--- src/rtl/sipo_deserializer.sv ---
// Serial-in/parallel-out deserializer with valid/ack output handshake and overflow flag.
// Define SIPO_PARITY_CHK_EN to append an even-parity bit to each frame and check it.
module sipo_deserializer #(
    parameter int WIDTH     = 4,
    parameter bit LSB_FIRST = 1'b0
) (
    input  logic                       clk,
    input  logic                       rst_n,
    input  logic                       si,
    input  logic                       si_valid,
    input  logic                       clear,
    output logic [WIDTH-1:0]           po,
    output logic                       po_valid,
    input  logic                       po_ack,
    output logic [$clog2(WIDTH+1)-1:0] bit_cnt,
    output logic                       overflow,
    output logic                       parity_err
);

    localparam int CW = $clog2(WIDTH+1);
`ifdef SIPO_PARITY_CHK_EN
    localparam int FL = WIDTH + 1;
`else
    localparam int FL = WIDTH;
`endif
    localparam logic [CW-1:0] LAST = CW'(FL - 1);

    logic [WIDTH-1:0] sr, sr_shift, sr_nxt, po_nxt, word;
    logic [CW-1:0]    cnt_nxt;
    logic             data_bit, pv_nxt, ovf_nxt;

    generate
        if (LSB_FIRST) begin : g_lsb
            assign sr_shift = {si, sr[WIDTH-1:1]};
        end else begin : g_msb
            assign sr_shift = {sr[WIDTH-2:0], si};
        end
    endgenerate

`ifdef SIPO_PARITY_CHK_EN
    // The trailing parity bit never enters sr, so sr already holds the full word.
    logic perr_nxt;
    assign data_bit = (bit_cnt != LAST);
    assign word     = sr;
`else
    assign data_bit = 1'b1;
    assign word     = sr_shift;
`endif

    always_comb begin
        sr_nxt  = sr;
        cnt_nxt = bit_cnt;
        po_nxt  = po;
        pv_nxt  = po_valid;
        ovf_nxt = overflow;
`ifdef SIPO_PARITY_CHK_EN
        perr_nxt = parity_err;
`endif
        if (clear) begin
            sr_nxt  = '0;
            cnt_nxt = '0;
            pv_nxt  = 1'b0;
            ovf_nxt = 1'b0;
`ifdef SIPO_PARITY_CHK_EN
            perr_nxt = 1'b0;
`endif
        end else begin
            if (po_valid && po_ack)
                pv_nxt = 1'b0;
            if (si_valid) begin
                if (data_bit)
                    sr_nxt = sr_shift;
                if (bit_cnt == LAST) begin
                    // Completion wins over a same-edge ack; overflow only if nobody took the old word.
                    cnt_nxt = '0;
                    po_nxt  = word;
                    pv_nxt  = 1'b1;
                    if (po_valid && !po_ack)
                        ovf_nxt = 1'b1;
`ifdef SIPO_PARITY_CHK_EN
                    perr_nxt = (^sr) ^ si;
`endif
                end else begin
                    cnt_nxt = bit_cnt + 1'b1;
                end
            end
        end
    end

    always_ff @(posedge clk or negedge rst_n) begin
        if (!rst_n) begin
            sr       <= '0;
            po       <= '0;
            po_valid <= 1'b0;
            bit_cnt  <= '0;
            overflow <= 1'b0;
        end else begin
            sr       <= sr_nxt;
            po       <= po_nxt;
            po_valid <= pv_nxt;
            bit_cnt  <= cnt_nxt;
            overflow <= ovf_nxt;
        end
    end

`ifdef SIPO_PARITY_CHK_EN
    always_ff @(posedge clk or negedge rst_n) begin
        if (!rst_n)
            parity_err <= 1'b0;
        else
            parity_err <= perr_nxt;
    end
`else
    assign parity_err = 1'b0;
`endif

endmodule

--- config.mk ---
export PLATFORM = ihp-sg13g2
export DESIGN_NAME = sipo_deserializer
export DESIGN_NICKNAME = d
export VERILOG_FILES = /design/src/rtl/sipo_deserializer.sv
export SDC_FILE = /design/constraint.sdc
export NUM_CORES = 1
export LEC_CHECK = 0
export ABC_AREA = 1
export BUFFER_PORTS_ARGS = -buffer_cell sg13g2_buf_4
export CAP_MARGIN = 20
export CORE_AREA = 18 18 81 84
export DETAILED_ROUTE_END_ITERATION = 7
export DIE_AREA = 0 0 99 102
export GPL_ROUTABILITY_DRIVEN = 0
export GPL_TIMING_DRIVEN = 0
export PLACE_DENSITY_LB_ADDON = 0.2
export SLEW_MARGIN = 20
export SYNTH_ARGS = -nofsm -noshare
export SYNTH_HDL_FRONTEND = slang
export SYNTH_SLANG_ARGS = --single-unit
--- constraint.sdc ---
create_clock -name clk -period 1.1 [get_ports clk]
set_input_delay 0.11 -clock clk [delete_from_list [all_inputs] [get_ports clk]]
set_output_delay 0.11 -clock clk [all_outputs]
set_load 0.1 [all_outputs]
# [Yosys cells after proc, flatten, opt, wreduce, memory -nomap -nowiden]
# Index checks and enable logic that the tools add are counted.
# W data, S select, Z words.
[op_classes] muxes=13 n_bitwise=1 add_sub_neg=1 n_reduce_logical=8 eq_ne=1
[op_table] op="$mux W3" n=5
[op_table] op="$mux W1" n=8
[op_table] op="$reduce_and A3 Y1" n=2
[op_table] op="$reduce_bool A2 Y1" n=3
[op_table] op="$add A3 B1 Y3 const B" n=1
[op_table] op="$eq A3 B2 Y1 const B" n=1
[op_table] op="$logic_and A1 B1 Y1" n=2
[op_table] op="$logic_not A1 Y1" n=1
[op_table] op="$not A1 Y1" n=1
[totals] word_cells=29 in_bits=6 ff_bits=12 out_inout_bits=10

# [Logic depth before layout (Yosys ltp)]
# Gate-level depths: netlist of the first run.
[depth] depth_word=6 depth_mapped=6 depth_no_buf=6

# [Worst setup path before layout of the first run]
# Ideal clock, no wire load.
[synth_path] kind="register to register" from="register bit_cnt[0]" to="register po[0]" t_arrival_ns=0.882 synth_period_minus_slack_ns=1.004 path_stages_with_launch=6 path_buffers=0 slack_ns=0.096 setup_ns=0.122 cell_sequence="dfrbpq_1 -> nand2_2 -> nor2_2 -> nand2_2 -> nand2_1 -> nand2_1"
[synth_between] elab_chain_len=2
[synth_lines] item="start, declared" line="15" source="output logic [$clog2(WIDTH+1)-1:0] bit_cnt,"
[synth_lines] item="start signal, assigned" line="101" source="bit_cnt <= cnt_nxt;"
[synth_lines] item="$eq A3 B2 Y1" line="73" source="if (bit_cnt == LAST) begin"
[synth_lines] item="$reduce_and A3 Y1 (no line)"
[synth_lines] item="end signal, assigned" line="99" source="po <= po_nxt;"
[synth_lines] item="end, declared" line="12" source="output logic [WIDTH-1:0] po,"
# No other way between the ends.
# A chain may end at the register's enable or synchronous reset.

# [Worst setup path after layout of the first run]
[layout_path] from="register bit_cnt[0]" to="register po[3]"
# Same word-level chain as after synthesis.

==> results of run 1 <==
area by class of cell:
| class | count | area (um2) |
|---|---|---|
| flip-flops and latches | 12 | 588 |
| clock buffers | 3 | 27.2 |
| fillers | 292 | 2820 |
| multi-input cells | 34 | 283 |
| plain buffers | 1 | 7.26 |
| tie cells | 1 | 7.26 |
| inverters | 9 | 56.2 |
| repair buffers | 16 | 218 |
cell families (layout without fill, tap and decap cells):
logic type / count (synthesis) / in the layout / share of synthesized area
AO/OA/AOI/OAI: 6 / 6 / 0.0578
other: 1 / 1 / 0.00771
flip-flops: 12 / 12 / 0.624
AND/OR/NAND/NOR: 28 / 28 / 0.243
buffers and inverters: 10 / 29 / 0.0674
report_power, final:
part	internal (mW)	total, mW	switching, mW
Clock	0.0546	0.141	0.0860
Combinational	0.0927	0.364	0.272
Sequential	0.673	0.701	0.0280
Total	0.820	1.21	0.386
stage by stage:
stage               total power [mW]  setup slack, ps
floorplan                      0.973             95.7
global placement                1.08              363
detailed placement              1.08              355
CTS                             1.22              328
global route                    1.26              246
finish                          1.21              346
layer usage:
metal / wire (um) / part of all wire
Metal5: 0 / 0
Metal4: 0 / 0
Metal3: 660 / 0.41
Metal2: 960 / 0.59
layout by cell type, fill, tap and decap left out, drive strengths merged:
| master | synthesis | layout |
|---|---|---|
| nand2b | 1 | 1 |
| nor3 | 1 | 1 |
| inv | 9 | 9 |
| o21ai | 5 | 5 |
| buf | 1 | 20 |
| nand2 | 16 | 16 |
| nand3 | 4 | 4 |
| dfrbpq | 12 | 12 |
| tielo | 1 | 1 |
| nor2 | 6 | 6 |
| a21oi | 1 | 1 |
worst reg2reg max path, stage delays in order, from the launching register on:
cell,delay [ps]
dfrbpq_1,230
nand2_2,70
nor2_2,140
nand2_2,110
nand2_1,50
nand2_1,50
state kept, by name, summed over array words and instances, names as in the netlist:
signal and count:
overflow 1, sr 3, po 4, po_valid 1, bit_cnt 3
worst min path at each step:
stage	end	slack (ps)
floorplan	overflow$_DFFE_PN0P_	190
global placement	sr[2]$_DFFE_PN0P_	280
detailed placement	sr[2]$_DFFE_PN0P_	280
CTS	overflow$_DFFE_PN0P_	100
global route	overflow$_DFFE_PN0P_	90
finish	overflow$_DFFE_PN0P_	100
==> impl_metrics.toml, run 1 <==
[logic_synthesis]
syn_avg_cell_area_um2 = 16.5
ys_seq_area_frac = 0.624
synth_common_cells = "13 x nand2_1, 12 x dfrbpq_1, 7 x inv_1, 5 x nor2_1, 5 x o21ai_1"
synth.cell_area_um2 = 942
synthFlopType = "dfrbpq_1"
synth.most_common_cell = "nand2_1"
ys_top_cells_by_area = "dfrbpq_1 62%, nand2_1 10%, o21ai_1 4.8%, inv_1 4.0%, nand3_1 3.9%"
yosysWarningCount = 1
synth_top_area_frac = 0.624
synth_cell_type_count = 15
synthesis.nets = 63
synth-seq-cells = 12
yosys.area.top_type = "dfrbpq_1"
netlist_instances = 57

[drt]
final_antenna_net_count = 0
wl_per_cell_um = 21.3
route.vias.total = 363
drt-total-wl_um = 1620
routed_via_density = 4.78
drc = 0
dr.pass1.iters = 2
drt_iter0_drc = 28

[die]
tapCellCount = 0
dieArea_um2 = 10100
die_y_um = 102
core_region_area_um2 = 4010
start_util = 0.235
core.rowCount = 17
die_x_um = 99
pin_count = 16

[timing]
layout_min_cycle_time_ps = 754
tns_ps = 0
drv_fanout = 0
worst_pin_slew_ps = 229
min_period_over_period = 0.685
fin_skew_ps = 4.17
fmax_mhz = 1330
finalHoldViolations = 0
setup_viol = 0
maxSlewHeadroom = 0.909
rsz0062_at_grt = "no"
slew_violations = 0
hold_ws_ps = 102

[worst_setup_path]
r2r_end = "po[3]$_DFFE_PN0P_"
cpPeakStageDelay_ps = 230
crit_path_end = "po[3]$_DFFE_PN0P_"
path_buf_inv = 0
critical_path.cell_chain = "nand2_2, nor2_2, nand2_2, nand2_1, nand2_1"
ff2ff_path_depth = 5
slowest_stage = "dfrbpq_1"
cp_top_family = "simple AND/OR/NAND/NOR gates"
startpoint = "bit_cnt[0]$_DFFE_PN0P_"
r2r_start = "bit_cnt[0]$_DFFE_PN0P_"
cp.arrival_ps = 810
start_kind = "flip-flop"
endpoint_kind = "flip-flop"
crit_type = "flip-flop to flip-flop"
crit_required_ps = 1160
critPathMaxFanout = 6
cp.depth = 5
ff2ff_setup_slack_ps = 350

[placement]
portBuffers = 14
dp_hpwl_um = 1320
placed_cell_area_um2 = 1160
dp_cells = 73

[layout]
syn_to_final_growth_pct = 26.0
nets = 84
drive_gt1_frac = 0.303
diodes = 0
utilization = 0.296
final_area_um2 = 1190
instances_no_fill = 76

[global_routing]
grt_pass1_vias = 429
grt_use_metal4 = 0
overflow = 0
top_usage_layer = "Metal2"
grt_pass1_wl_um = 2660
metal3_usage = 0.0394
grt_max_degree = 9
antenna_found_initial = 0
grt_use_total = 0.0261
metal2_usage = 0.0677

[cts]
cts_max_path_buffers = 2
clock_latency_ps = 170
clk_pin_slew_ps = 70
cts_buffers = 3
cts_tree = "built"
root_buffer = "buf_2"
hold_buffers = 0
cts-htree-levels = 1
cts_setup_buffers = 0
cts_resized = 0
clock-sinks = 12

[power]
cellPowerDensity_nw_per_um2 = 1020
ir_drop_mv = 5.59
leakage_nw = 178

[hold_path]
worstHoldStart = "clear"
min_path_type = "input port to flip-flop"
holdPathStages = 2

[run]
maxCapViolCount = 0

[run_status]
outcome = "finished, final reports clean"
No activity file was read; power rests on OpenSTA's default activity.
==> inputs of run 2 (changes only) <==
clock period = 0.8 ns   (was 1.1 ns; I/O delays follow)
==> run 2 against run 1 <==
  * Sequential cell count stayed put
  * Non-clock buffer count is 2 higher
  * Die area stayed put
  * Clock skew is 1.1 ps lower
  * Clock-buffer cell count is 1 higher
  * Worst setup slack worse by 260 ps
  * Critical path type is now flip-flop to output pin
==> impl_metrics.toml, run 2 (synthesis gave the netlist of run 1 again) <==
[cts]
clk_pin_slew_ps = 80
cts_max_path_buffers = 2
cts_buffers = 3
root_buffer = "buf_2"
cts-htree-levels = 1
cts_tree = "built"
clock-sinks = 12
clock_latency_ps = 170

[die]
core.rowCount = 17
pin_count = 16
die_x_um = 99
core_region_area_um2 = 4010
start_util = 0.235
tapCellCount = 0
dieArea_um2 = 10100
die_y_um = 102

[layout]
largest_reg_flops = 4
layout_common_cells = "14 x buf_4, 13 x nand2_1, 8 x dfrbpq_1, 7 x inv_1, 6 x buf_1"
diodes = 0
final_area_um2 = 1220
syn_to_final_growth_pct = 29.1
reg_top3 = "po: 4 flops, bit_cnt: 3 flops, sr: 3 flops"
drive_gt1_frac = 0.342
instances_no_fill = 79
final_common_cell = "buf_4"
utilization = 0.303
nets = 86
largest-register = "po"

[power]
cellPowerDensity_nw_per_um2 = 1400
comb_power_share = 0.305
intPower_mw = 1.16
switching_share = 0.322
total_power_mw = 1.71
ir_drop_mv = 4.72
p_seq_frac = 0.565
leakage_nw = 177
p_sw_mw = 0.549
p_clk_frac = 0.131

[hold_path]
min_path_type = "input port to flip-flop"
worstHoldStart = "clear"

[timing]
worst_pin_slew_ps = 242
min_period_over_period = 0.895
fin_skew_ps = 3.06
drv_fanout = 0
setup_viol = 0
rsz0062_at_grt = "no"
fmax_mhz = 1400
slew_violations = 0
layout_min_cycle_time_ps = 716
finalHoldViolations = 0
hold_ws_ps = 65.8
maxSlewHeadroom = 0.904

[global_routing]
grt_pass1_vias = 419
grt_use_total = 0.0252
grt_pass1_wl_um = 2580
overflow = 0
grt_max_degree = 9
antenna_found_initial = 0

[worst_setup_path]
crit_required_ps = 720
cp.arrival_ps = 640
endpoint_kind = "output pin"
crit_type = "flip-flop to output pin"
startpoint = "bit_cnt[0]$_DFFE_PN0P_"
r2r_start = "bit_cnt[1]$_DFFE_PN0P_"
critPathMaxFanout = 2
start_kind = "flip-flop"

[drt]
wl_per_cell_um = 20.5
drc = 0
routed_via_density = 4.80
drt-total-wl_um = 1620
drt_iter0_drc = 23
dr.pass1.iters = 3
route.vias.total = 379
final_antenna_net_count = 0

[run]
maxCapViolCount = 0

[placement]
dp_hpwl_um = 1280
dp_cells = 73
placed_cell_area_um2 = 1170
portBuffers = 14

[run_status]
outcome = "finished, final reports clean"
[run 2: changes by cell type in the layout (fill, tap and decap cells not counted), sizes merged]
cell / before / now
buf: 20 / 23
[run 2: area by class of cell]
class / instances / area [um2]
plain buffers: 1 / 7.26
clock buffers: 4 / 34.5
fillers: 287 / 2790
inverters: 9 / 56.2
multi-input cells: 34 / 283
flip-flops and latches: 12 / 595
tie cells: 1 / 7.26
repair buffers: 18 / 232
[run 2: metrics by stage]
step | worst slack (ps) | setup TNS (ps)
2_1_floorplan | -27.7 | -111
3_3_place_gp | 92.8 | 0
3_5_place_dp | 94.8 | 0
4_1_cts | 70.4 | 0
5_1_grt | 7.81 | 0
6_report | 84.1 | 0
[run 2: path summary, 6_finish.rpt]
kind / to / slack (ps) / cells after the start
max: bit_cnt[0] / 80 / 2
min: overflow$_DFFE_PN0P_ / 70 / 2
max reg2reg: po[0]$_DFFE_PN0P_ / 80 / 5
min reg2reg: sr[2]$_DFFE_PN0P_ / 300 / 2
max in group asynchronous: po[0]$_DFFE_PN0P_ / 430 / 2
min in group asynchronous: sr[2]$_DFFE_PN0P_ / 220 / 2
[run 2: critical path: stages, from the launching register on]
cell	delay, ps
dfrbpq_2	210
buf_1	80
buf_4	170
[run 2: per-layer routing]
metal / vias up / global-route usage / routed length, um
Metal5: - / 0 / 0
Metal4: 0 / 0 / 0
Metal3: 0 / 0.0375 / 695
Metal2: 153 / 0.0663 / 927
Metal1: 226 / - / -
[run 2: power groups by stage]
stage | clock, mW | combinational (mW) | sequential (mW)
final | 0.223 | 0.520 | 0.964
after detailed placement | 0 | 0.509 | 0.989
after floorplan | 0 | 0.0797 | 1.27
after CTS | 0.228 | 0.510 | 0.971
after global placement | 0 | 0.507 | 0.988
after global routing | 0.251 | 0.545 | 0.969
[run 2: what timing repair did]
item	4_1_cts	5_1_grt
resized for setup	0	0
hold buffers	0	0
endpoints found under the setup margin	0	4
setup buffers	0	2
==> inputs of run 3 (changes only) <==
MAX_ROUTING_LAYER = Metal4   (was unset)
==> run 3 against run 2 <==
  * Clock power about the same
  * Hold slack about the same
  * Combinational power about the same
  * Sequential cell count unchanged
  * Non-clock buffer count unchanged
  * Sequential share of layout area unchanged
  * Sequential power about the same
  * Critical path depth unchanged
  * Cell area unchanged
  * Utilization unchanged
  * Global-route usage up 0.93 points
  * First-iteration DRC count down 4.3%
==> impl_metrics.toml, run 3 (synthesis gave the netlist of run 1 again) <==
[layout]
diodes = 0
layout_common_cells = "14 x buf_4, 13 x nand2_1, 8 x dfrbpq_1, 7 x inv_1, 6 x buf_1"
nets = 86
largest_reg_flops = 4
utilization = 0.303
drive_gt1_frac = 0.342
reg_top3 = "po: 4 flops, bit_cnt: 3 flops, sr: 3 flops"
final_common_cell = "buf_4"
largest-register = "po"
syn_to_final_growth_pct = 29.1
num-fill-cells = 287

[die]
die_x_um = 99
dieArea_um2 = 10100
core_region_area_um2 = 4010
die_y_um = 102
core.rowCount = 17
pin_count = 16
tapCellCount = 0
start_util = 0.235

[cts]
root_buffer = "buf_2"
clk_pin_slew_ps = 70
cts_resized = 0
clock_latency_ps = 170
cts_max_path_buffers = 2
cts_tree = "built"
cts_buffers = 3
hold_buffers = 0
clock-sinks = 12
cts-htree-levels = 1

[drt]
final_antenna_net_count = 0
routed_via_density = 4.80
drt_iter0_drc = 22
dr.pass1.iters = 3
route.vias.total = 379
drc = 0
drt-total-wl_um = 1620
wl_per_cell_um = 20.5

[timing]
min_period_over_period = 0.894
layout_min_cycle_time_ps = 715
rsz0062_at_grt = "no"
worst_pin_slew_ps = 242
maxSlewHeadroom = 0.904
fin_skew_ps = 2.57
drv_fanout = 0
fmax_mhz = 1400
finalHoldViolations = 0
slew_violations = 0
setup_viol = 0

[worst_setup_path]
ff2ff_setup_slack_ps = 80
slowest_stage = "dfrbpq_2"
startpoint = "bit_cnt[0]$_DFFE_PN0P_"
crit_required_ps = 720
cp.arrival_ps = 640
path_buf_inv = 2
cp_top_family = "buffers and inverters"
start_kind = "flip-flop"
r2r_start = "bit_cnt[1]$_DFFE_PN0P_"
crit_type = "flip-flop to output pin"
cpPeakStageDelay_ps = 210
endpoint_kind = "output pin"
critical_path.cell_chain = "buf_1, buf_4"
r2r_end = "po[0]$_DFFE_PN0P_"
critPathMaxFanout = 2
ff2ff_path_depth = 5

[power]
intPower_mw = 1.16
total_power_mw = 1.71
p_sw_mw = 0.549
p_clk_frac = 0.130
leakage_nw = 177
switching_share = 0.322
cellPowerDensity_nw_per_um2 = 1400
ir_drop_mv = 4.72
comb_power_share = 0.305
p_seq_frac = 0.565

[hold_path]
holdPathStages = 2
worstHoldEndpoint = "overflow$_DFFE_PN0P_"
min_path_type = "input port to flip-flop"
worstHoldStart = "clear"

[run_status]
outcome = "finished, final reports clean"

[global_routing]
overflow = 0
antenna_found_initial = 0
grt_pass1_vias = 422
grt_use_total = 0.0346
grt_max_degree = 9
grt_pass1_wl_um = 2580

[placement]
portBuffers = 14
dp_hpwl_um = 1280

[run]
maxCapViolCount = 0
==> run 3: cell counts in the layout (fill, tap and decap cells not counted) <==
No cell type changed its count.
==> run 3: how the worst max path moves through the flow <==
stage                     depth (start not counted)  slack (ps)              endpoint
after detailed placement                          6          90     po[0]$_DFFE_PN0P_
after global routing                              5           8  overflow$_DFFE_PN0P_
after CTS                                         6          70     po[0]$_DFFE_PN0P_
after floorplan                                   5         -30     po[0]$_DFFE_PN0P_
after global placement                            5          90     po[0]$_DFFE_PN0P_
final                                             2          80            bit_cnt[0]
==> run 3: cell type report <==
type                       instances  area, um2  area share
clock buffer                       4       34.5      0.0284
inverter                           9       56.2      0.0463
timing repair buffer              18        232       0.191
buffer                             1       7.26     0.00597
sequential                        12        595       0.490
tie                                1       7.26     0.00597
multi-input combinational         34        283       0.233
==> run 3: timing repair <==
item                                   4_1_cts  5_1_grt
setup endpoints to repair                    0        3
endpoints found under the hold margin        0        0
setup buffers                                0        2
==> run 3: per-stage QoR <==
step           TNS (ps)  std cells  setup slack (ps)  cell area, um2  hold WS, ps
2_1_floorplan      -111         57             -27.7             949          161
3_3_place_gp          0         71              92.8            1150          257
3_5_place_dp          0         73              94.8            1170          258
4_1_cts               0         77              70.4            1200         64.6
5_1_grt               0         79              7.81            1220         71.0
6_report              0         79              84.9            1220         66.1
==> run 3: power by group through the flow <==
stage	combinational, mW	clock, mW	sequential (mW)
2_1_floorplan	0.0797	0	1.27
3_3_place_gp	0.507	0	0.988
3_5_place_dp	0.509	0	0.989
4_1_cts	0.510	0.228	0.971
5_1_grt	0.545	0.251	0.969
6_report	0.520	0.222	0.964
==> run 3: layer usage <==
metal / GRT usage / vias up / routed length [um]
Metal5: - / - / 0
Metal4: 0 / 0 / 0
Metal3: 0.0379 / 0 / 696
Metal2: 0.0649 / 153 / 925
Metal1: - / 226 / -
